This run uses the ASAP7 PDK with modified .lib files. The gates' delay, capacitance and power values were changed, so the results differ from those of the original ASAP7. The other PDK files (.lef, .gds, wire RC) are unchanged.

`src/rtl/hash_query_ctrl_pkg.sv`:
```
// hash_query_ctrl_pkg
//   Shared types and widths for the IPv4 hash-table query path.
//   hash_query_t : query type driven to the table (INSERT_QUERY / LOOK_UP_QUERY)
//   hqc_state_t  : controller FSM states; the DUP_* states exist only when
//                  HASH_DUP_CHECK_EN is defined.
package hash_query_ctrl_pkg;

  localparam int unsigned IPV4_IP_W  = 32;
  localparam int unsigned HASH_KEY_W = 12;

  typedef enum logic {
    INSERT_QUERY  = 1'b0,
    LOOK_UP_QUERY = 1'b1
  } hash_query_t;

  typedef enum logic [2:0] {
    ST_IDLE,
    ST_ISSUE,
    ST_CHECK,
    ST_WRITE,
    ST_RESP
`ifdef HASH_DUP_CHECK_EN
    ,
    ST_DUP_ISSUE,
    ST_DUP_CHECK
`endif
  } hqc_state_t;

endpackage

```
`src/rtl/hash_query_ctrl_key_fold.sv`:
```
// hash_key_fold
//   Combinational XOR fold of a VAL_W value into a KEY_W table key. The value
//   is zero-extended to a whole number of KEY_W chunks and all chunks are
//   XORed together; for 32 -> 12 this is ip[11:0] ^ ip[23:12] ^ {4'b0, ip[31:24]}.
//   Ports:
//     val : input value (IPv4 address)
//     key : folded table key
module hash_key_fold
  import hash_query_ctrl_pkg::*;
#(
  parameter int unsigned VAL_W = IPV4_IP_W,
  parameter int unsigned KEY_W = HASH_KEY_W
) (
  input  logic [VAL_W-1:0] val,
  output logic [KEY_W-1:0] key
);

  localparam int unsigned NCHUNK = (VAL_W + KEY_W - 1) / KEY_W;
  localparam int unsigned PAD_W  = NCHUNK * KEY_W;

  logic [PAD_W-1:0] padded;

  assign padded = PAD_W'(val);

  always_comb begin
    key = '0;
    for (int unsigned i = 0; i < NCHUNK; i++) begin
      key = key ^ padded[i*KEY_W +: KEY_W];
    end
  end

endmodule

```
`src/rtl/hash_query_ctrl.sv`:
```
// hash_query_ctrl
//   Initiator side of the IPv4 hash-table query interface. Accepts one
//   insert/lookup request at a time, folds the address into a table key,
//   queries the table, optionally writes it, and returns a hit/success result.
//   Optional build macro: HASH_DUP_CHECK_EN -- an insert that finds its slot
//   occupied re-queries the slot as a lookup, so re-inserting an address that
//   is already stored reports success instead of a collision.
//   Ports:
//     clk, rst                      : clock, synchronous active-high reset
//     req_valid_i/req_ready_o       : request handshake
//     req_op_i, req_ip_i            : request op and IPv4 address
//     ht_query_o, ht_key_o, ht_val_o: table query type, key, value
//     ht_wr_en_o                    : table write strobe
//     ht_resp_i                     : table response, valid the cycle after issue
//     rsp_valid_o/rsp_ready_i       : result handshake
//     rsp_op_o, rsp_hit_o           : echoed op and hit/success flag
//     ins_fail_cnt_o                : saturating count of failed inserts
module hash_query_ctrl
  import hash_query_ctrl_pkg::*;
#(
  parameter int unsigned KEY_W = HASH_KEY_W,
  parameter int unsigned VAL_W = IPV4_IP_W,
  parameter int unsigned CNT_W = 16
) (
  input  logic               clk,
  input  logic               rst,
  input  logic               req_valid_i,
  output logic               req_ready_o,
  input  hash_query_t        req_op_i,
  input  logic [VAL_W-1:0]   req_ip_i,
  output hash_query_t        ht_query_o,
  output logic [KEY_W-1:0]   ht_key_o,
  output logic [VAL_W-1:0]   ht_val_o,
  output logic               ht_wr_en_o,
  input  logic               ht_resp_i,
  output logic               rsp_valid_o,
  input  logic               rsp_ready_i,
  output hash_query_t        rsp_op_o,
  output logic               rsp_hit_o,
  output logic [CNT_W-1:0]   ins_fail_cnt_o
);

  hqc_state_t       state;
  hash_query_t      op_q;
  logic [KEY_W-1:0] fold_key;

  hash_key_fold #(
    .VAL_W (VAL_W),
    .KEY_W (KEY_W)
  ) u_fold (
    .val (req_ip_i),
    .key (fold_key)
  );

  function automatic logic [CNT_W-1:0] sat_inc(input logic [CNT_W-1:0] c);
    return (c == '1) ? c : c + 1'b1;
  endfunction

  // ht_key_o/ht_val_o double as the request registers: they are loaded at
  // accept so the table sees them during ISSUE and they stay put afterwards.
  always_ff @(posedge clk) begin
    if (rst) begin
      state          <= ST_IDLE;
      op_q           <= LOOK_UP_QUERY;
      req_ready_o    <= 1'b1;
      ht_wr_en_o     <= 1'b0;
      ht_query_o     <= LOOK_UP_QUERY;
      ht_key_o       <= '0;
      ht_val_o       <= '0;
      rsp_valid_o    <= 1'b0;
      rsp_hit_o      <= 1'b0;
      rsp_op_o       <= LOOK_UP_QUERY;
      ins_fail_cnt_o <= '0;
    end else begin
      case (state)
        ST_IDLE: begin
          if (req_valid_i && req_ready_o) begin
            req_ready_o <= 1'b0;
            op_q        <= req_op_i;
            rsp_op_o    <= req_op_i;
            if (req_op_i == INSERT_QUERY && req_ip_i == '0) begin
              // address 0 marks an empty slot and can never be stored
              rsp_hit_o      <= 1'b0;
              rsp_valid_o    <= 1'b1;
              ins_fail_cnt_o <= sat_inc(ins_fail_cnt_o);
              state          <= ST_RESP;
            end else begin
              ht_query_o <= req_op_i;
              ht_key_o   <= fold_key;
              ht_val_o   <= req_ip_i;
              state      <= ST_ISSUE;
            end
          end
        end
        ST_ISSUE: state <= ST_CHECK;
        ST_CHECK: begin
          if (op_q == LOOK_UP_QUERY) begin
            rsp_hit_o   <= ht_resp_i;
            rsp_valid_o <= 1'b1;
            state       <= ST_RESP;
          end else if (ht_resp_i) begin
            ht_wr_en_o <= 1'b1;
            state      <= ST_WRITE;
          end else begin
`ifdef HASH_DUP_CHECK_EN
            ht_query_o <= LOOK_UP_QUERY;
            state      <= ST_DUP_ISSUE;
`else
            rsp_hit_o      <= 1'b0;
            rsp_valid_o    <= 1'b1;
            ins_fail_cnt_o <= sat_inc(ins_fail_cnt_o);
            state          <= ST_RESP;
`endif
          end
        end
        ST_WRITE: begin
          ht_wr_en_o  <= 1'b0;
          rsp_hit_o   <= 1'b1;
          rsp_valid_o <= 1'b1;
          state       <= ST_RESP;
        end
`ifdef HASH_DUP_CHECK_EN
        ST_DUP_ISSUE: state <= ST_DUP_CHECK;
        ST_DUP_CHECK: begin
          rsp_hit_o   <= ht_resp_i;
          rsp_valid_o <= 1'b1;
          if (!ht_resp_i) ins_fail_cnt_o <= sat_inc(ins_fail_cnt_o);
          state       <= ST_RESP;
        end
`endif
        ST_RESP: begin
          if (rsp_ready_i) begin
            rsp_valid_o <= 1'b0;
            req_ready_o <= 1'b1;
            state       <= ST_IDLE;
          end
        end
        default: state <= ST_IDLE;
      endcase
    end
  end

endmodule

```
`config.mk`:
```
export PLATFORM = asap7
export DESIGN_NAME = hash_query_ctrl
export DESIGN_NICKNAME = d
export VERILOG_FILES = /design/src/rtl/hash_query_ctrl_pkg.sv /design/src/rtl/hash_query_ctrl_key_fold.sv /design/src/rtl/hash_query_ctrl.sv
export SDC_FILE = /design/constraint.sdc
export NUM_CORES = 1
export LEC_CHECK = 0
export ABC_AREA = 0
export BUFFER_PORTS_ARGS = -buffer_cell BUFx3_ASAP7_75t_R
export CAP_MARGIN = 10
export CORE_UTILIZATION = 33
export CORNER = TC
export DETAILED_ROUTE_END_ITERATION = 10
export PLACE_DENSITY = 0.59
export SYNTH_ARGS = -nofsm -noshare
export SYNTH_HDL_FRONTEND = slang
export SYNTH_SLANG_ARGS = --single-unit
export TC_NLDM_LIB_FILES = /design/modified/asap7sc7p5t_AO_RVT_TT_nldm_211120.lib /design/modified/asap7sc7p5t_INVBUF_RVT_TT_nldm_220122.lib /design/modified/asap7sc7p5t_OA_RVT_TT_nldm_211120.lib /design/modified/asap7sc7p5t_SIMPLE_RVT_TT_nldm_211120.lib /design/modified/asap7sc7p5t_SEQ_RVT_TT_nldm_220123.lib
```
`constraint.sdc`:
```
# times in ps, capacitances in fF
create_clock -name clk -period 1060 [get_ports clk]
set_input_delay 53 -clock clk [delete_from_list [all_inputs] [get_ports clk]]
set_output_delay 53 -clock clk [all_outputs]
set_load 3 [all_outputs]
```
`asap7_excerpts/config.mk`:
```
# Some lines of asap7/config.mk
# The design's config.mk overrides what is set with ?=.
export DONT_USE_CELLS          = *x1p*_ASAP7* *xp*_ASAP7*
export DONT_USE_CELLS          += SDF* ICG*
export PLACE_DENSITY ?= 0.60
export MIN_ROUTING_LAYER       ?= M2
export MIN_CLK_ROUTING_LAYER   ?= M4
export MAX_ROUTING_LAYER       ?= M7
```
`asap7_excerpts/tech.lef`:
```
# Some lines of asap7/lef/asap7_tech_1x_201209.lef
LAYER M1
  TYPE ROUTING ;
  DIRECTION VERTICAL ;
  PITCH 0.036 ;
  WIDTH 0.018 ;
END M1
LAYER M2
  TYPE ROUTING ;
  DIRECTION HORIZONTAL ;
  WIDTH 0.018 ;
  PITCH 0.045 0.036 ;
END M2
LAYER M3
  TYPE ROUTING ;
  DIRECTION VERTICAL ;
  PITCH 0.036 ;
  WIDTH 0.018 ;
END M3
LAYER M4
  TYPE ROUTING ;
  DIRECTION HORIZONTAL ;
  PITCH 0.048 ;
  WIDTH 0.024 ;
END M4
LAYER M5
  TYPE ROUTING ;
  DIRECTION VERTICAL ;
  PITCH 0.048 ;
  WIDTH 0.024 ;
END M5
LAYER M6
  TYPE ROUTING ;
  DIRECTION HORIZONTAL ;
  PITCH 0.064 ;
  WIDTH 0.032 ;
END M6
LAYER M7
  TYPE ROUTING ;
  DIRECTION VERTICAL ;
  PITCH 0.064 ;
  WIDTH 0.032 ;
  TYPE ROUTING ;
  DIRECTION VERTICAL ;
END M7
# Some lines of asap7/lef/asap7sc7p5t_28_R_1x_220121a.lef
SITE asap7sc7p5t
  CLASS CORE ;
  SIZE 0.054 BY 0.270 ;
END asap7sc7p5t
```
`asap7_excerpts/setRC.tcl`:
```
# Some lines of asap7/setRC.tcl
# kohm/um and fF/um, for estimates until the routed wires are extracted.
set_layer_rc -layer M2 -resistance 4.62311E-02 -capacitance 1.84542E-01
set_layer_rc -layer M3 -resistance 3.63251E-02 -capacitance 1.53955E-01
set_layer_rc -layer M4 -resistance 2.03083E-02 -capacitance 1.89434E-01
set_layer_rc -layer M5 -resistance 1.93005E-02 -capacitance 1.71593E-01
set_layer_rc -layer M6 -resistance 1.18619E-02 -capacitance 1.76146E-01
set_layer_rc -layer M7 -resistance 1.25311E-02 -capacitance 1.47030E-01
set_wire_rc -signal -resistance 3.23151E-02 -capacitance 1.73323E-01
set_wire_rc -clock -resistance 5.13971E-02 -capacitance 1.44549E-01
```
`asap7_excerpts/modified/cells.lib`:
```
/* modified .lib: these are not the original PDK's values */
/* Excerpt of the modified library that the flow read. It holds, for a selection of cell families,
   the type with the most instances after synthesis (run 1). It also covers part of the worst setup
   path after layout (run 1). Some of that path's arcs have their delay table, with only the index
   points near the path's slews and loads. Where several tables fit an arc's edges, the slowest sets
   its delay; tables that set no delay on this path are left out. Further tables are examples, with
   their first few index points only. All files have the units and conditions of the first. Other
   cells, attributes and tables are omitted. */
/* /design/modified/asap7sc7p5t_AO_RVT_TT_nldm_211120.lib (modified) */
library (asap7sc7p5t_AO_RVT_TT_nldm_211120) {
  delay_model : table_lookup;
  capacitive_load_unit (1,ff);
  leakage_power_unit : "1pW";
  time_unit : "1ps";
  voltage_unit : "1V";
  nom_voltage : 0.7;
  lu_table_template (delay_template_7x7_x1) {
    variable_1 : input_net_transition;
    variable_2 : total_output_net_capacitance;
  }
  cell (AO21x1_ASAP7_75t_R) {
    area : 0.08748;
    leakage_power () {
      value : 76.4398;
    }
    pin (Y) {
      direction : output;
      function : "(A1 * A2) + (B)";
      timing () {
        related_pin : "A1";
        timing_sense : positive_unate;
        timing_type : combinational;
        cell_fall (delay_template_7x7_x1) {
          index_1 ("20, 40, 80");
          index_2 ("1.44, 2.88, 5.76");
          values ( \
            "36.5181, 43.5297, 56.4174", \
            "43.9601, 51.0669, 64.0017", \
            "54.1193, 61.344, 74.4287" \
          );
        }
      }
    }
    pin (A1) {
      direction : input;
      capacitance : 0.733953;
    }
    pin (A2) {
      direction : input;
      capacitance : 0.752426;
    }
    pin (B) {
      direction : input;
      capacitance : 0.753373;
    }
  }
}
/* /design/modified/asap7sc7p5t_INVBUF_RVT_TT_nldm_220122.lib (modified) */
library (asap7sc7p5t_INVBUF_RVT_TT_nldm_211120) {
  lu_table_template (delay_template_7x7_x1) {
    variable_1 : input_net_transition;
    variable_2 : total_output_net_capacitance;
  }
  cell (BUFx2_ASAP7_75t_R) {
    area : 0.0729;
    leakage_power () {
      value : 94.1339;
    }
    pin (Y) {
      direction : output;
      function : "A";
      timing () {
        related_pin : "A";
        timing_sense : positive_unate;
        timing_type : combinational;
        cell_rise (delay_template_7x7_x1) {
          index_1 ("5, 10");
          index_2 ("1.44, 2.88");
          values ( \
            "21.2525, 25.4134", \
            "23.4834, 27.5569" \
          );
        }
      }
    }
    pin (A) {
      direction : input;
      capacitance : 0.731962;
    }
  }
  cell (INVx1_ASAP7_75t_R) {
    area : 0.04374;
    leakage_power () {
      value : 35.2996;
    }
    pin (Y) {
      direction : output;
      function : "!A";
      timing () {
        related_pin : "A";
        timing_sense : negative_unate;
        timing_type : combinational;
        cell_fall (delay_template_7x7_x1) {
          index_1 ("40, 80, 160");
          index_2 ("2.88, 5.76, 11.52");
          values ( \
            "46.4622, 66.2426, 101.408", \
            "62.7416, 89.0993, 128.588", \
            "83.8508, 120.446, 174.124" \
          );
        }
      }
    }
    pin (A) {
      direction : input;
      capacitance : 0.68812;
    }
  }
}
/* /design/modified/asap7sc7p5t_OA_RVT_TT_nldm_211120.lib (modified) */
library (asap7sc7p5t_OA_RVT_TT_nldm_211120) {
  lu_table_template (delay_template_7x7_x1) {
    variable_1 : input_net_transition;
    variable_2 : total_output_net_capacitance;
  }
  power_lut_template (power_template_7x7_x1) {
    variable_1 : input_transition_time;
    variable_2 : total_output_net_capacitance;
  }
  cell (OA211x2_ASAP7_75t_R) {
    area : 0.11664;
    leakage_power () {
      value : 171.122;
    }
    pin (Y) {
      direction : output;
      function : "(A1 * B * C) + (A2 * B * C)";
      internal_power () {
        related_pin : "C";
        when : "(!A1 * A2 * B)";
        rise_power (power_template_7x7_x1) {
          index_1 ("5, 10, 20");
          index_2 ("1.44, 2.88");
          values ( \
            "0.135014, 0.139449", \
            "0.1336, 0.138134", \
            "0.132592, 0.136779" \
          );
        }
      }
    }
    pin (A1) {
      direction : input;
      capacitance : 0.649162;
    }
    pin (A2) {
      direction : input;
      capacitance : 0.687488;
    }
    pin (B) {
      direction : input;
      capacitance : 0.52377;
    }
    pin (C) {
      direction : input;
      capacitance : 0.537924;
    }
  }
  cell (OAI21x1_ASAP7_75t_R) {
    area : 0.11664;
    pin (Y) {
      direction : output;
      function : "(!A1 * !A2) + (!B)";
      timing () {
        related_pin : "B";
        timing_sense : negative_unate;
        timing_type : combinational;
        when : "(!A1 * A2)";
        cell_rise (delay_template_7x7_x1) {
          index_1 ("40, 80");
          index_2 ("0.72, 1.44, 2.88");
          values ( \
            "20.4755, 25.306, 32.9172", \
            "27.3872, 34.1014, 44.6281" \
          );
        }
      }
    }
    pin (A1) {
      direction : input;
      capacitance : 1.47949;
    }
    pin (A2) {
      direction : input;
      capacitance : 1.26682;
    }
    pin (B) {
      direction : input;
      capacitance : 1.66342;
    }
  }
}
/* /design/modified/asap7sc7p5t_SIMPLE_RVT_TT_nldm_211120.lib (modified) */
library (asap7sc7p5t_SIMPLE_RVT_TT_nldm_211120) {
  lu_table_template (delay_template_7x7_x1) {
    variable_1 : input_net_transition;
    variable_2 : total_output_net_capacitance;
  }
  power_lut_template (power_template_7x7_x1) {
    variable_1 : input_transition_time;
    variable_2 : total_output_net_capacitance;
  }
  cell (AND3x1_ASAP7_75t_R) {
    area : 0.08748;
    leakage_power () {
      value : 66.5016;
    }
    pin (Y) {
      direction : output;
      function : "(A * B * C)";
      timing () {
        related_pin : "A";
        timing_sense : positive_unate;
        timing_type : combinational;
        cell_rise (delay_template_7x7_x1) {
          index_1 ("5, 10, 20");
          index_2 ("0.72, 1.44, 2.88");
          values ( \
            "26.0648, 30.5659, 38.2635", \
            "27.6068, 32.1642, 39.7734", \
            "31.0175, 35.4438, 43.128" \
          );
        }
      }
    }
    pin (A) {
      direction : input;
      capacitance : 0.613345;
    }
    pin (B) {
      direction : input;
      capacitance : 0.575136;
    }
    pin (C) {
      direction : input;
      capacitance : 0.574382;
    }
  }
  cell (NAND2x1_ASAP7_75t_R) {
    area : 0.08748;
    leakage_power () {
      value : 104.008;
    }
    pin (Y) {
      direction : output;
      function : "(!A) + (!B)";
      timing () {
        related_pin : "A";
        timing_sense : negative_unate;
        timing_type : combinational;
        cell_rise (delay_template_7x7_x1) {
          index_1 ("5, 10");
          index_2 ("0.72, 1.44");
          values ( \
            "15.9807, 20.5456", \
            "18.6225, 23.3372" \
          );
        }
      }
      internal_power () {
        related_pin : "B";
        rise_power (power_template_7x7_x1) {
          index_1 ("5, 10, 20");
          index_2 ("0.72, 1.44");
          values ( \
            "0.164811, 0.171367", \
            "0.158327, 0.163464", \
            "0.151913, 0.155821" \
          );
        }
      }
    }
    pin (A) {
      direction : input;
      capacitance : 1.0793;
    }
    pin (B) {
      direction : input;
      capacitance : 1.07946;
    }
  }
  cell (NOR3x1_ASAP7_75t_R) {
    area : 0.16038;
    leakage_power () {
      value : 84.3174;
    }
    pin (Y) {
      direction : output;
      function : "(!A * !B * !C)";
      timing () {
        related_pin : "A";
        timing_sense : negative_unate;
        timing_type : combinational;
        cell_rise (delay_template_7x7_x1) {
          index_1 ("5, 10");
          index_2 ("0.72, 1.44, 2.88");
          values ( \
            "12.9203, 17.1331, 25.3161", \
            "14.8192, 19.1488, 27.2711" \
          );
        }
      }
    }
    pin (A) {
      direction : input;
      capacitance : 1.27636;
    }
    pin (B) {
      direction : input;
      capacitance : 1.23986;
    }
    pin (C) {
      direction : input;
      capacitance : 1.19814;
    }
  }
  cell (OR3x1_ASAP7_75t_R) {
    area : 0.08748;
    leakage_power () {
      value : 56.3083;
    }
    pin (Y) {
      direction : output;
      function : "(A) + (B) + (C)";
      timing () {
        related_pin : "A";
        timing_sense : positive_unate;
        timing_type : combinational;
        cell_fall (delay_template_7x7_x1) {
          index_1 ("20, 40");
          index_2 ("5.76, 11.52");
          values ( \
            "95.9637, 133.111", \
            "106.807, 144.016" \
          );
        }
      }
      timing () {
        related_pin : "B";
        timing_sense : positive_unate;
        timing_type : combinational;
        cell_fall (delay_template_7x7_x1) {
          index_1 ("80, 160");
          index_2 ("1.44, 2.88");
          values ( \
            "89.254, 101.269", \
            "109.193, 121.784" \
          );
        }
      }
    }
    pin (A) {
      direction : input;
      capacitance : 0.774877;
    }
    pin (B) {
      direction : input;
      capacitance : 0.724511;
    }
    pin (C) {
      direction : input;
      capacitance : 0.724886;
    }
  }
  cell (OR5x1_ASAP7_75t_R) {
    area : 0.11664;
    pin (Y) {
      direction : output;
      function : "(A) + (B) + (C) + (D) + (E)";
      timing () {
        related_pin : "E";
        timing_sense : positive_unate;
        timing_type : combinational;
        cell_fall (delay_template_7x7_x1) {
          index_1 ("80, 160");
          index_2 ("0.72, 1.44, 2.88, 5.76");
          values ( \
            "109.596, 118.566, 132.866, 156.082", \
            "121.672, 131.055, 145.78, 169.534" \
          );
        }
      }
    }
    pin (A) {
      direction : input;
      capacitance : 0.676826;
    }
    pin (B) {
      direction : input;
      capacitance : 0.615264;
    }
    pin (C) {
      direction : input;
      capacitance : 0.613088;
    }
    pin (D) {
      direction : input;
      capacitance : 0.613913;
    }
    pin (E) {
      direction : input;
      capacitance : 0.662787;
    }
  }
  cell (XNOR2x2_ASAP7_75t_R) {
    area : 0.16038;
    leakage_power () {
      value : 158.48;
    }
    pin (Y) {
      direction : output;
      function : "(A * B) + (!A * !B)";
      timing () {
        related_pin : "A";
        timing_sense : positive_unate;
        timing_type : combinational;
        when : "B";
        cell_rise (delay_template_7x7_x1) {
          index_1 ("5, 10, 20");
          index_2 ("1.44, 2.88");
          values ( \
            "35.3037, 41.2617", \
            "37.1651, 43.1223", \
            "40.7894, 46.7269" \
          );
        }
      }
    }
    pin (A) {
      direction : input;
      capacitance : 1.13801;
    }
    pin (B) {
      direction : input;
      capacitance : 1.10021;
    }
  }
}
/* /design/modified/asap7sc7p5t_SEQ_RVT_TT_nldm_220123.lib (modified) */
library (asap7sc7p5t_SEQ_RVT_TT_nldm_220123) {
  lu_table_template (delay_template_7x7) {
    variable_1 : input_net_transition;
    variable_2 : total_output_net_capacitance;
  }
  power_lut_template (passive_power_template_7x1) {
    variable_1 : input_transition_time;
  }
  cell (DFFHQNx1_ASAP7_75t_R) {
    area : 0.2916;
    leakage_power () {
      value : 222.845;
    }
    pin (QN) {
      direction : output;
      function : "IQN";
      timing () {
        related_pin : "CLK";
        timing_sense : non_unate;
        timing_type : rising_edge;
        cell_rise (delay_template_7x7) {
          index_1 ("10, 20, 40");
          index_2 ("5.76, 11.52, 23.04");
          values ( \
            "150.962, 198.704, 290.912", \
            "157.547, 205.289, 297.506", \
            "168.464, 216.233, 308.418" \
          );
        }
      }
    }
    pin (CLK) {
      direction : input;
      capacitance : 0.450999;
      internal_power () {
        when : "(!D * !QN)";
        fall_power (passive_power_template_7x1) {
          index_1 ("5, 10, 20");
          values ( \
            "0.384471, 0.382171, 0.378219" \
          );
        }
      }
    }
    pin (D) {
      direction : input;
      capacitance : 0.530881;
    }
    ff (IQN,IQNN) {
      clocked_on : "CLK";
      next_state : "!D";
    }
  }
}
```
The following results are with the modified .lib, not the original.
Word-level counts from Yosys, hierarchy flattened
Cells that the tools add are included.
Widths: inputs -> output; s select.
{"block": "totals", "romBits": 0, "memories": 0, "regBits": 69, "latch_bits": 0, "ramBits": 0, "elab_cells": 73}
{"block": "classes", "shifts": 0, "bitwise_logic": 4, "mux": 29, "reduce_logical": 17, "eq_ne": 12, "n_div": 0, "add_sub_neg": 1, "multipliers": 0, "n_lt_le_gt_ge": 0}
{"op": "$mux 16", "count": 5}
{"op": "$logic_not 32->1", "count": 1}
{"op": "$pmux 16 s2", "count": 1}
{"op": "$add 16x1->16 const B", "count": 1}
{"op": "$eq 16x16->1 const B", "count": 1}
{"op": "$mux 3", "count": 5}
{"op": "$pmux 3 s5", "count": 1}
{"op": "$mux 1", "count": 13}
{"op": "$ne 2x2->1 const B", "count": 6}
{"op": "$xor 12x12->12", "count": 1}
{"op": "$xor 12x8->12", "count": 1}
{"op": "$reduce_and 5->1", "count": 2}
{"op": "$reduce_and 3->1", "count": 3}
{"op": "$eq 3x2->1 const B", "count": 2}
{"op": "$reduce_bool 2->1", "count": 3}
{"op": "$pmux 1 s2", "count": 2}
{"op": "$pmux 1 s4", "count": 1}
{"op": "$reduce_and 2->1", "count": 2}
{"op": "$reduce_and 4->1", "count": 1}
{"op": "$reduce_bool 4->1", "count": 1}
{"op": "$eq 3x1->1 const B", "count": 1}
{"op": "$eq 3x3->1 const B", "count": 1}
{"op": "$logic_not 3->1", "count": 1}
{"op": "$ne 3x3->1 const B", "count": 1}
{"op": "other kinds (4)", "count": 6}

Logic depth before layout (Yosys ltp)
Gate-level depths: netlist (run 1).
{"block": "depth", "ltp_word": 5, "depth_mapped": 7, "mapped_depth_nobuf": 6}

By module
From an unflattened synthesis (run 1), not the netlist that was laid out.
{"block": "hier_totals", "hier_cells": 387, "hier_area_um2": 49.076}
{"module": "hash_query_ctrl", "n_inst": 1, "seq_area_each_um2": 20.120, "area_per_inst_um2": 45.635, "cells_per_inst": 367}
{"module": "hash_key_fold", "n_inst": 1, "seq_area_each_um2": 0.000, "area_per_inst_um2": 3.441, "cells_per_inst": 20}

Least setup slack after synthesis (run 1)
No wires, ideal clock.
{"block": "synth_timing", "kind": "reg2reg", "start": "register state[1]", "end": "register ins_fail_cnt_o[9]", "path_buffers": 0, "period_less_slack_ps": 652.4, "setup_time_ps": 33.0, "path_slack_ps": 407.6, "required_ps": 1027.0, "path_stages_with_launch": 7, "arrival_ps": 619.4, "cell_sequence": "DFFHQNx1 -> INVx1 -> OR3x1 -> AO21x1 -> OR3x1 -> OR5x1 -> OAI21x1"}
{"block": "synth_via", "elab_chain_cells": 3, "elab_cells_between_ends": 9, "cone_classes": "eq/ne: 5; mux: 1; reduce/logical: 3"}
{"element": "from (decl)", "line_no": "hash_query_ctrl.sv:43", "source": "hqc_state_t state;"}
{"element": "from (signal assigned)", "line_no": "hash_query_ctrl.sv:63", "source": "state <= ST_IDLE;"}
{"element": "from (signal assigned)", "line_no": "hash_query_ctrl.sv:86", "source": "state <= ST_RESP;"}
{"element": "from (signal assigned)", "line_no": "hash_query_ctrl.sv:91", "source": "state <= ST_ISSUE;"}
{"element": "$eq 3x2->1 / $logic_not 3->1 (equally long branches)", "line_no": "hash_query_ctrl.sv:75", "source": "case (state)"}
{"element": "$ne 2x2->1 (no source line) / $reduce_bool 2->1 (equally long branches)"}
{"element": "$reduce_and 5->1 (no source line)"}
{"element": "to (signal assigned)", "line_no": "hash_query_ctrl.sv:85", "source": "ins_fail_cnt_o <= sat_inc(ins_fail_cnt_o);"}
{"element": "to (signal assigned)", "line_no": "hash_query_ctrl.sv:111", "source": "ins_fail_cnt_o <= sat_inc(ins_fail_cnt_o);"}
{"element": "to (decl)", "line_no": "hash_query_ctrl.sv:40", "source": "output logic [CNT_W-1:0] ins_fail_cnt_o"}
Parallel ways exist; a longest one is shown, timed or not.
A chain may end at the register's enable or synchronous reset.

Worst setup path after layout (run 1)
{"block": "layout_timing", "start": "register state[1]", "end": "register ins_fail_cnt_o[8]"}
Same word-level chain as after synthesis.

Use of the excerpt's cells after synthesis (run 1)
{"lib_cell": "INVx1", "count": 76, "total_area_um2": 3.324}
{"lib_cell": "DFFHQNx1", "count": 69, "total_area_um2": 20.120}
{"lib_cell": "NAND2x1", "count": 55, "total_area_um2": 4.811}
{"lib_cell": "OA211x2", "count": 38, "total_area_um2": 4.432}
{"lib_cell": "OR3x1", "count": 29, "total_area_um2": 2.537}
{"lib_cell": "AND3x1", "count": 16, "total_area_um2": 1.400}
{"lib_cell": "XNOR2x2", "count": 12, "total_area_um2": 1.925}
{"lib_cell": "BUFx2", "count": 11, "total_area_um2": 0.802}
{"lib_cell": "AO21x1", "count": 9, "total_area_um2": 0.787}
{"lib_cell": "OR5x1", "count": 8, "total_area_um2": 0.933}
{"lib_cell": "OAI21x1", "count": 6, "total_area_um2": 0.700}
{"lib_cell": "NOR3x1", "count": 4, "total_area_um2": 0.642}
{"lib_cell": "types not in the excerpt (15)", "count": 71, "total_area_um2": 8.150}
{"lib_cell": "all cells", "count": 404, "total_area_um2": 50.563}

Cell delays on the worst setup path of the routed design (run 1)
Loads are pin plus wire capacitance. Wire resistance can move a delay away from a plain table lookup.
{"block": "layout_path_start", "kind": "reg2reg", "launch_clk_at_ps": 83.0}
{"lib_cell": "DFFHQNx1", "pins": "CLK to QN", "edge_in_out": "rise to rise", "input_wire_delay_ps": 0.0, "input_slew_ps": 25.6, "fanout": 8, "load_cap_fF": 6.52, "arc_delay_ps": 166.7, "out_arrival_ps": 249.7}
{"lib_cell": "INVx1", "pins": "A to Y", "edge_in_out": "rise to fall", "input_wire_delay_ps": 0.2, "input_slew_ps": 138.9, "fanout": 5, "load_cap_fF": 4.00, "arc_delay_ps": 91.3, "out_arrival_ps": 341.2}
{"lib_cell": "OR3x1", "pins": "B to Y", "edge_in_out": "fall to fall", "input_wire_delay_ps": 0.2, "input_slew_ps": 111.6, "fanout": 2, "load_cap_fF": 2.29, "arc_delay_ps": 104.3, "out_arrival_ps": 445.7}
{"lib_cell": "AO21x1", "pins": "A1 to Y", "edge_in_out": "fall to fall", "input_wire_delay_ps": 0.1, "input_slew_ps": 48.4, "fanout": 3, "load_cap_fF": 2.49, "arc_delay_ps": 51.1, "out_arrival_ps": 497.0}
{"lib_cell": "OR3x1", "pins": "A to Y", "edge_in_out": "fall to fall", "input_wire_delay_ps": 0.4, "input_slew_ps": 31.4, "fanout": 7, "load_cap_fF": 7.36, "arc_delay_ps": 112.1, "out_arrival_ps": 609.4}
{"lib_cell": "OR5x1", "pins": "E to Y", "edge_in_out": "fall to fall", "input_wire_delay_ps": 0.6, "input_slew_ps": 112.9, "fanout": 1, "load_cap_fF": 1.70, "arc_delay_ps": 126.2, "out_arrival_ps": 736.2}
{"lib_cell": "OAI21x1", "pins": "B to Y", "edge_in_out": "fall to rise", "input_wire_delay_ps": 0.1, "input_slew_ps": 48.9, "fanout": 1, "load_cap_fF": 0.67, "arc_delay_ps": 21.6, "out_arrival_ps": 758.0}
{"block": "layout_capture", "arrival_ps": 758.0, "required_ps": 1112.9, "path_slack_ps": 354.9}

The following results are with the modified .lib, not the original.
==> impl_metrics.py, run 1 <==
metrics = {
    "logic_synthesis": {
        "synth_comb_area_leader": "simple AND/OR/NAND/NOR gates",
        "yosysSeqAreaShare_pct": 39.8,
        "synth_area_leader_cell": "DFFHQNx1",
        "synth_compound_area_share_pct": 16.8,
        "syn_nets": 442,
        "synth_area_um2": 50.6,
        "synth_top_area_share_pct": 39.8,
        "synthAdderAreaFrac_pct": 0,
        "yosys.area_share.simple_pct": 26.8,
        "synth.distinct_cells": 27,
        "synth_area_per_cell_um2": 0.125,
        "synth_seq_cells": 69,
        "ys_warn_count": 1,
        "syn_inst": 404,
        "synthXorXnorAreaFrac_pct": 6.34,
        "yosys-top-cells-area": "DFFHQNx1, NAND2x1, OA211x2, INVx1, OR3x1",
    },
    "route": {
        "drc": 0,
        "drt_iter0_drc": 137,
        "viasPerCell": 6.40,
        "firstDrtPassIters": 3,
        "drtAntennaViolNets": 0,
        "dr_total_vias": 3963,
        "wl_per_cell_um": 1.85,
        "wirelength_mm": 1.14,
    },
    "setup_path": {
        "r2r-end": "ins_fail_cnt_o[8]$_SDFFE_PP0P_",
        "r2r_cells": 6,
        "required_ps": 1113,
        "path_max_fanout": 8,
        "crit_family": "simple AND/OR/NAND/NOR gates",
        "slowest_stage": "DFFHQNx1",
        "endpoint_kind": "flip-flop",
        "reg2reg_slack_ps": 355,
        "crit_type": "flip-flop to flip-flop",
        "cpPeakStageDelay_ps": 167,
        "cpMostUsedCell": "OR3x1",
        "crit_path_cell_trace": "INVx1 -> OR3x1 -> AO21x1 -> OR3x1 -> OR5x1 -> OAI21x1",
        "startpoint_type": "flip-flop",
        "reg2reg_from": "state[1]$_SDFFE_PP0P_",
        "cp_num_buf_inv": 1,
        "cp.arrival_ps": 758,
    },
    "place": {
        "place_area_um2": 60.7,
        "portBuffers": 103,
        "place.detailed.hpwl_um": 843,
        "placedCellCount": 580,
        "place_congestion": 0.537,
    },
    "grt": {
        "grt_pass1_wl_mm": 1.80,
        "use_m3_pct": 12.1,
        "grt_overflow": 0,
        "gr-usage-m2_pct": 15.3,
        "m4_usage_pct": 2.14,
        "grt_start_max_net_pins": 74,
        "grt_use_total_pct": 6.80,
        "busiest_layer": "M2",
        "grt_pass1_vias": 3695,
    },
    "sta": {
        "worst_slew_pin_slew_ps": 176,
        "finalSetupViolCount": 0,
        "fin_skew_ps": 6.37,
        "fmax_ghz": 1.42,
        "slew_viol_final": 0,
        "rsz0062_at_grt": "no",
        "finalCriticalPeriod_ps": 705,
        "slew_headroom_pct": 45.1,
        "fin_crit_sh_pct": 66.5,
        "tns_ps": 0,
        "hold_viol": 0,
    },
    "clock_network": {
        "cts_buffers": 9,
        "cts_tree": "built",
        "clk_pin_slew_ps": 28,
        "clkLatencyLatePin_ps": 85,
        "cts_sinks": 69,
        "htreeDepth": 3,
        "cts_buffer_depth": 2,
        "root_buffer": "BUFx4",
        "post-cts-setup-buffers": 0,
    },
    "outcome": {
        "outcome": "finished clean",
    },
    "power_and_ir_drop": {
        "peakVddDrop_v": 0.00106,
        "power_density_mw_per_mm2": 4540,
        "leakagePower_nw": 48.2,
        "total_power_mw": 0.291,
    },
    "run": {
        "maxCapViolations": 0,
    },
    "die": {
        "die_w_um": 14.4,
        "die_h_um": 14.4,
        "io_pins": 104,
        "die-area_um2": 207,
        "core_um2": 150,
        "rows": 45,
        "start_util_pct": 33.8,
    },
    "min_path": {
        "hold_path_depth": 2,
        "hp-class": "input pin to flip-flop",
        "holdCritStartpoint": "req_ip_i[4]",
        "hold_path_end": "ht_val_o[4]$_SDFFE_PP0P_",
    },
    "finish": {
        "final_common_cell": "BUFx3",
        "design_area_um2": 63.9,
        "mostFrequentLayoutCells": "BUFx3, INVx1, DFFHQNx1",
        "fin_nets": 563,
        "diodes": 0,
        "nFillCells": 738,
        "synthToLayoutAreaGrowth_pct": 26.5,
        "drive_gt1_share_pct": 43.1,
        "fin_cells": 619,
    },
}
where the power goes:
group / total [mW] / internal, mW / switching [mW]
logic: 0.152 / 0.0554 / 0.0964
registers: 0.0941 / 0.0772 / 0.0169
clock network: 0.0446 / 0.0156 / 0.0291
total: 0.291 / 0.148 / 0.142
metal layers:
layer	vias up	part of all wire (%)	wire length, um
M3	204	46	523
M7	-	0	0
M4	82	7.3	84
M5	0	6.0	69
M1	1594	-	-
M2	2083	41	466
M6	0	0	0
worst max path at each step:
stage | from | endpoint | slack, ps | depth (start not counted)
6_report | state[1]$_SDFFE_PP0P_ | ins_fail_cnt_o[8]$_SDFFE_PP0P_ | 355 | 6
3_3_place_gp | state[1]$_SDFFE_PP0P_ | ins_fail_cnt_o[9]$_SDFFE_PP0P_ | 385 | 6
5_1_grt | state[1]$_SDFFE_PP0P_ | ins_fail_cnt_o[8]$_SDFFE_PP0P_ | 327 | 6
3_5_place_dp | state[1]$_SDFFE_PP0P_ | ins_fail_cnt_o[8]$_SDFFE_PP0P_ | 371 | 6
4_1_cts | state[1]$_SDFFE_PP0P_ | ins_fail_cnt_o[10]$_SDFFE_PP0P_ | 355 | 6
2_1_floorplan | state[1]$_SDFFE_PP0P_ | ins_fail_cnt_o[9]$_SDFFE_PP0P_ | 408 | 6
layout make-up:
| class | instances | area, um2 | share of cell area [%] |
|---|---|---|---|
| multi-input cells | 239 | 25.2 | 39.5 |
| inverters | 76 | 3.34 | 5.22 |
| repair buffers | 130 | 11.1 | 17.3 |
| clock buffers | 11 | 1.24 | 1.94 |
| well taps | 90 | 2.62 | 4.10 |
| flip-flops and latches | 69 | 20.1 | 31.5 |
| clock inverters | 4 | 0.306 | 0.479 |
flip-flops by register name (all words and copies together) (netlist names):
| name | count |
|---|---|
| state | 3 |
| req_ready_o | 1 |
| ht_key_o | 12 |
| ins_fail_cnt_o | 16 |
| rsp_hit_o | 1 |
| ht_query_o | 1 |
| rsp_valid_o | 1 |
| op_q | 1 |
| ht_wr_en_o | 1 |
| ht_val_o | 32 |
repair_timing:
| item | 4_1_cts | 5_1_grt |
|---|---|---|
| hold endpoints to repair | 2 | 22 |
| resized for setup | 0 | 0 |
| hold buffers | 2 | 22 |
synth_stat cells, drive strengths merged:
cell and n:
NOR2 2, AOI211 1, AND2 4, AND5 1
AND3 16, AO31 1, OR4 15, OA211 38
XOR2 8, XNOR2 12, OR5 8, AO21 9
NOR3 4, OA21 10, INV 76, NAND2 55
DFFHQN 69, OAI21 6, AOI21 6, AND4 4
BUF 20, OR2 7, AO221 3, OR3 29
stage by stage:
stage                     setup slack, ps  utilization (%)  hold WS, ps
after global routing                  327             42.7       0.0739
after global placement                385             40.5         91.8
after floorplan                       408                -         66.8
after detailed placement              371             40.5         92.2
after CTS                             355             41.7        0.501
final                                 355             42.7         6.56
cell families (layout without fill, tap and decap cells):
group / Yosys count / after routing
buffers and inverters: 96 / 221
XOR/XNOR: 20 / 20
flip-flops: 69 / 69
AO/OA/AOI/OAI: 74 / 74
AND/OR/NAND/NOR: 145 / 145
Note: power is estimated with default switching activity, not from simulation.
==> inputs of run 2 (changes only) <==
==> constraint.sdc (replaced) <==
# times in ps, capacitances in fF
create_clock -name clk -period 710 [get_ports clk]
set_input_delay 35.5 -clock clk [delete_from_list [all_inputs] [get_ports clk]]
set_output_delay 35.5 -clock clk [all_outputs]
set_load 3 [all_outputs]
The following results are with the modified .lib, not the original.
==> impl_metrics.py, run 2 (synthesized netlist as in run 1, its figures left out) <==
metrics = {
    "outcome": {
        "outcome": "finished clean",
    },
    "sta": {
        "slew_viol_final": 0,
        "fin_crit_sh_pct": 90.2,
        "tns_ps": 0,
        "finalSetupViolCount": 0,
        "fmax_ghz": 1.56,
        "fin_skew_ps": 5.11,
        "finalCriticalPeriod_ps": 640,
        "rsz0062_at_grt": "no",
        "slew_headroom_pct": 38.6,
        "worst_slew_pin_slew_ps": 196,
        "hold_viol": 0,
    },
    "die": {
        "die_w_um": 14.4,
        "start_util_pct": 33.8,
        "die_h_um": 14.4,
        "rows": 45,
        "core_um2": 150,
        "die-area_um2": 207,
        "io_pins": 104,
    },
    "finish": {
        "regMostFlops": "ht_val_o",
        "synthToLayoutAreaGrowth_pct": 29.3,
        "mostFrequentLayoutCells": "BUFx3, INVx1, DFFHQNx1",
        "largest_reg_flops": 32,
        "diodes": 0,
        "nFillCells": 754,
        "fin_nets": 578,
        "largestRegisters": "ht_val_o: 32 flops, ins_fail_cnt_o: 16 flops, ht_key_o: 12 flops",
        "final_common_cell": "BUFx3",
        "drive_gt1_share_pct": 44.7,
    },
    "clock_network": {
        "clkLatencyLatePin_ps": 84,
        "cts_buffers": 9,
        "hold_buffers": 36,
        "clk_pin_slew_ps": 28,
        "cts_resized": 0,
        "htreeDepth": 3,
        "cts_tree": "built",
        "root_buffer": "BUFx4",
        "cts_buffer_depth": 2,
        "cts_sinks": 69,
        "post-cts-setup-buffers": 0,
    },
    "grt": {
        "grt_pass1_vias": 3892,
        "grt_start_max_net_pins": 74,
        "grt_pass1_wl_mm": 1.82,
        "grt_use_total_pct": 6.84,
        "grt_overflow": 0,
    },
    "route": {
        "dr_total_vias": 4027,
        "wl_m4_um": 76,
        "wirelength_mm": 1.16,
        "wl_per_cell_um": 1.82,
        "dr_wl_m3_um": 544,
        "drc": 0,
        "drt_iter0_drc": 107,
        "wl_m2_um": 470,
        "firstDrtPassIters": 4,
        "viasPerCell": 6.35,
        "drtAntennaViolNets": 0,
    },
    "place": {
        "place.detailed.hpwl_um": 857,
        "portBuffers": 103,
        "place_congestion": 0.544,
    },
    "power_and_ir_drop": {
        "leakagePower_nw": 49.4,
        "peakVddDrop_v": 0.00150,
        "total_power_mw": 0.443,
        "power_density_mw_per_mm2": 6770,
    },
    "setup_path": {
        "endpoint_kind": "flip-flop",
        "path_max_fanout": 7,
        "startpoint_type": "flip-flop",
        "required_ps": 764,
        "crit_type": "flip-flop to flip-flop",
        "reg2reg_slack_ps": 70,
        "cp.arrival_ps": 694,
    },
    "min_path": {
        "hp-class": "input pin to flip-flop",
    },
    "run": {
        "maxCapViolations": 0,
    },
}
==> run 2: critical path, cell delays in order (launching register included) <==
cell and delay (ps):
DFFHQNx1 135, OR5x1 126, OR4x1 117, NOR2x1 30, OR3x1 90, NOR3x1 74, OAI21x1 37
==> run 2: final cells by class <==
class,instances,area [um2],share of cell area [%]
Inverter,76,3.34,5.11
Tap cell,90,2.62,4.01
Clock buffer,13,1.68,2.56
Multi-Input combinational cell,239,25.2,38.6
Sequential cell,69,20.1,30.8
Clock inverter,2,0.160,0.245
Timing Repair Buffer,145,12.2,18.7
==> run 2: power by group <==
group	internal, mW	switching, mW
combinational	0.0842	0.147
sequential	0.115	0.0228
clock	0.0300	0.0438
==> run 2: metal layers <==
metal | vias to the layer above | global-route usage (%) | part of all wire, %
M1 | 1624 | - | -
M2 | 2124 | 14.9 | 41
M3 | 199 | 13.2 | 47
M4 | 80 | 2.08 | 6.6
M5 | 0 | 3.38 | 5.5
M6 | 0 | 0 | 0
M7 | - | 0 | 0
==> run 2: per-stage QoR <==
| step | utilization (%) | cells | worst slack, ps | hold slack (ps) | area [um2] |
|---|---|---|---|---|---|
| 3_3_place_gp | 40.7 | 583 | 86.8 | 74.1 | 60.9 |
| 3_5_place_dp | 40.7 | 583 | 80.6 | 75.3 | 60.9 |
| 2_1_floorplan | - | 404 | 57.6 | 49.3 | 50.6 |
| 6_report | 43.7 | 634 | 69.6 | 6.76 | 65.4 |
| 4_1_cts | 43.7 | 634 | 71.9 | 4.83 | 65.4 |
| 5_1_grt | 43.7 | 634 | 55.4 | 2.34 | 65.4 |
==> run 2: path summary, 6_finish.rpt <==
check	startpoint	to	depth (start not counted)
worst max-delay path	ins_fail_cnt_o[4]$_SDFFE_PP0P_	ins_fail_cnt_o[8]$_SDFFE_PP0P_	6
worst min-delay path	req_valid_i	ht_query_o$_SDFFE_PP1P_	3
worst max register to register	ins_fail_cnt_o[4]$_SDFFE_PP0P_	ins_fail_cnt_o[8]$_SDFFE_PP0P_	6
worst min register to register	ins_fail_cnt_o[4]$_SDFFE_PP0P_	ins_fail_cnt_o[4]$_SDFFE_PP0P_	1
==> inputs of run 3 (changes only) <==
==> constraint.sdc (replaced) <==
# times in ps, capacitances in fF
create_clock -name clk -period 780 [get_ports clk]
set_input_delay 39 -clock clk [delete_from_list [all_inputs] [get_ports clk]]
set_output_delay 39 -clock clk [all_outputs]
set_load 3 [all_outputs]
The following results are with the modified .lib, not the original.
==> impl_metrics.py, run 3 (synthesized netlist as in run 1, its figures left out) <==
metrics = {
    "clock_network": {
        "cts_sinks": 69,
        "hold_buffers": 33,
        "cts_buffer_depth": 2,
        "clk_pin_slew_ps": 26,
        "cts_tree": "built",
        "post-cts-setup-buffers": 0,
        "root_buffer": "BUFx4",
        "cts_resized": 0,
        "clkLatencyLatePin_ps": 83,
        "htreeDepth": 3,
        "cts_buffers": 9,
    },
    "finish": {
        "largestRegisters": "ht_val_o: 32 flops, ins_fail_cnt_o: 16 flops, ht_key_o: 12 flops",
        "mostFrequentLayoutCells": "BUFx3, INVx1, DFFHQNx1",
        "nFillCells": 773,
        "regMostFlops": "ht_val_o",
        "largest_reg_flops": 32,
        "synthToLayoutAreaGrowth_pct": 28.4,
        "multiInputGateArea_um2": 25.2,
        "fin_nets": 575,
        "drive_gt1_share_pct": 44.1,
        "final_common_cell": "BUFx3",
        "diodes": 0,
        "seqCellArea_um2": 20.1,
    },
    "setup_path": {
        "cp.arrival_ps": 710,
        "crit_type": "flip-flop to flip-flop",
        "startpoint_type": "flip-flop",
        "cpMostUsedCell": "OR4x1",
        "cpPeakStageDelay_ps": 162,
        "crit_path_cell_trace": "OR4x1 -> OR4x1 -> NOR2x1 -> OR3x1 -> NOR3x1 -> OAI21x1",
        "required_ps": 836,
        "endpoint_kind": "flip-flop",
        "slowest_stage": "DFFHQNx1",
        "crit_family": "simple AND/OR/NAND/NOR gates",
        "path_max_fanout": 7,
        "cp_num_buf_inv": 0,
    },
    "route": {
        "firstDrtPassIters": 4,
        "drc": 0,
        "viasPerCell": 6.32,
        "wirelength_mm": 1.13,
        "drt_iter0_drc": 95,
        "drtAntennaViolNets": 0,
        "wl_per_cell_um": 1.79,
        "dr_total_vias": 3994,
    },
    "place": {
        "place.detailed.hpwl_um": 843,
        "place_ws_ps": 129,
        "place_congestion": 0.535,
        "portBuffers": 103,
    },
    "sta": {
        "worst_slew_pin_slew_ps": 163,
        "finalSetupViolCount": 0,
        "hold_viol": 0,
        "fmax_ghz": 1.53,
        "tns_ps": 0,
        "slew_viol_final": 0,
        "fin_skew_ps": 5.01,
        "hold_ws_ps": 6.55,
        "slew_headroom_pct": 49.2,
        "finalCriticalPeriod_ps": 654,
        "fin_ws_ps": 126,
        "rsz0062_at_grt": "no",
        "fin_crit_sh_pct": 83.8,
    },
    "power_and_ir_drop": {
        "sw_frac_of_total_pct": 48.4,
        "total_power_mw": 0.395,
        "power_density_mw_per_mm2": 6080,
        "switchingPower_mw": 0.191,
        "seq_power_share_pct": 32.1,
        "clockPowerShare_pct": 15.3,
        "combPwrFrac_pct": 52.6,
        "peakVddDrop_v": 0.00155,
        "p_int_mw": 0.204,
        "leakagePower_nw": 48.8,
    },
    "outcome": {
        "outcome": "finished clean",
    },
    "grt": {
        "grt_pass1_wl_mm": 1.81,
        "grt_overflow": 0,
        "grt_use_total_pct": 6.81,
        "grt_start_max_net_pins": 74,
        "grt_pass1_vias": 3770,
    },
    "die": {
        "io_pins": 104,
        "die_h_um": 14.4,
        "rows": 45,
        "core_um2": 150,
        "start_util_pct": 33.8,
        "die-area_um2": 207,
        "die_w_um": 14.4,
    },
    "run": {
        "maxCapViolations": 0,
    },
    "min_path": {
        "hp-class": "input pin to flip-flop",
    },
}
## run 3: cell count changes in the layout (fill, tap and decap cells not counted)
cell     delta
BUFx16f     -1
BUFx2       -1
BUFx3       -2
BUFx4f      +1
INVx1       +2
INVx4       -1
## run 3: final timing paths
check,slack [ps],startpoint,to,cells past startpoint
setup / recovery,126,ins_fail_cnt_o[7]$_SDFFE_PP0P_,ins_fail_cnt_o[8]$_SDFFE_PP0P_,6
hold / removal,7,rst,ins_fail_cnt_o[15]$_SDFFE_PP0P_,2
setup reg to reg,126,ins_fail_cnt_o[7]$_SDFFE_PP0P_,ins_fail_cnt_o[8]$_SDFFE_PP0P_,6
hold reg to reg,120,ins_fail_cnt_o[4]$_SDFFE_PP0P_,ins_fail_cnt_o[4]$_SDFFE_PP0P_,1
## run 3: power by group through the flow
stage	combinational, mW	sequential [mW]	clock, mW
CTS	0.209	0.127	0.0621
floorplan	0.164	0.128	0
finish	0.208	0.127	0.0605
detailed placement	0.206	0.130	0
global placement	0.205	0.130	0
global route	0.219	0.129	0.0652
## run 3: per-stage QoR
stage / utilization [%] / cell area [um2] / instances
after global routing: 43.4 / 64.9 / 632
after detailed placement: 40.6 / 60.7 / 581
after CTS: 43.3 / 64.8 / 630
final: 43.4 / 64.9 / 632
after global placement: 40.6 / 60.7 / 581
after floorplan: - / 50.6 / 404
## run 3: routing by layer
metal / routed length (um) / track usage, % / up-vias / part of all wire [%]
M7: 0 / 0 / - / 0
M6: 0 / 0 / 0 / 0
M5: 74 / 3.75 / 0 / 6.5
M4: 86 / 2.07 / 83 / 7.6
M3: 520 / 12.5 / 236 / 46
M2: 449 / 15.2 / 2056 / 40
M1: - / - / 1619 / -
## run 3: final cells by class
cell class	count	area share, %
multi-input combinational	239	38.9
tap	90	4.04
timing repair buffer	142	18.4
clock inverter	3	0.247
sequential	69	31.0
inverter	76	5.14
clock buffer	13	2.27
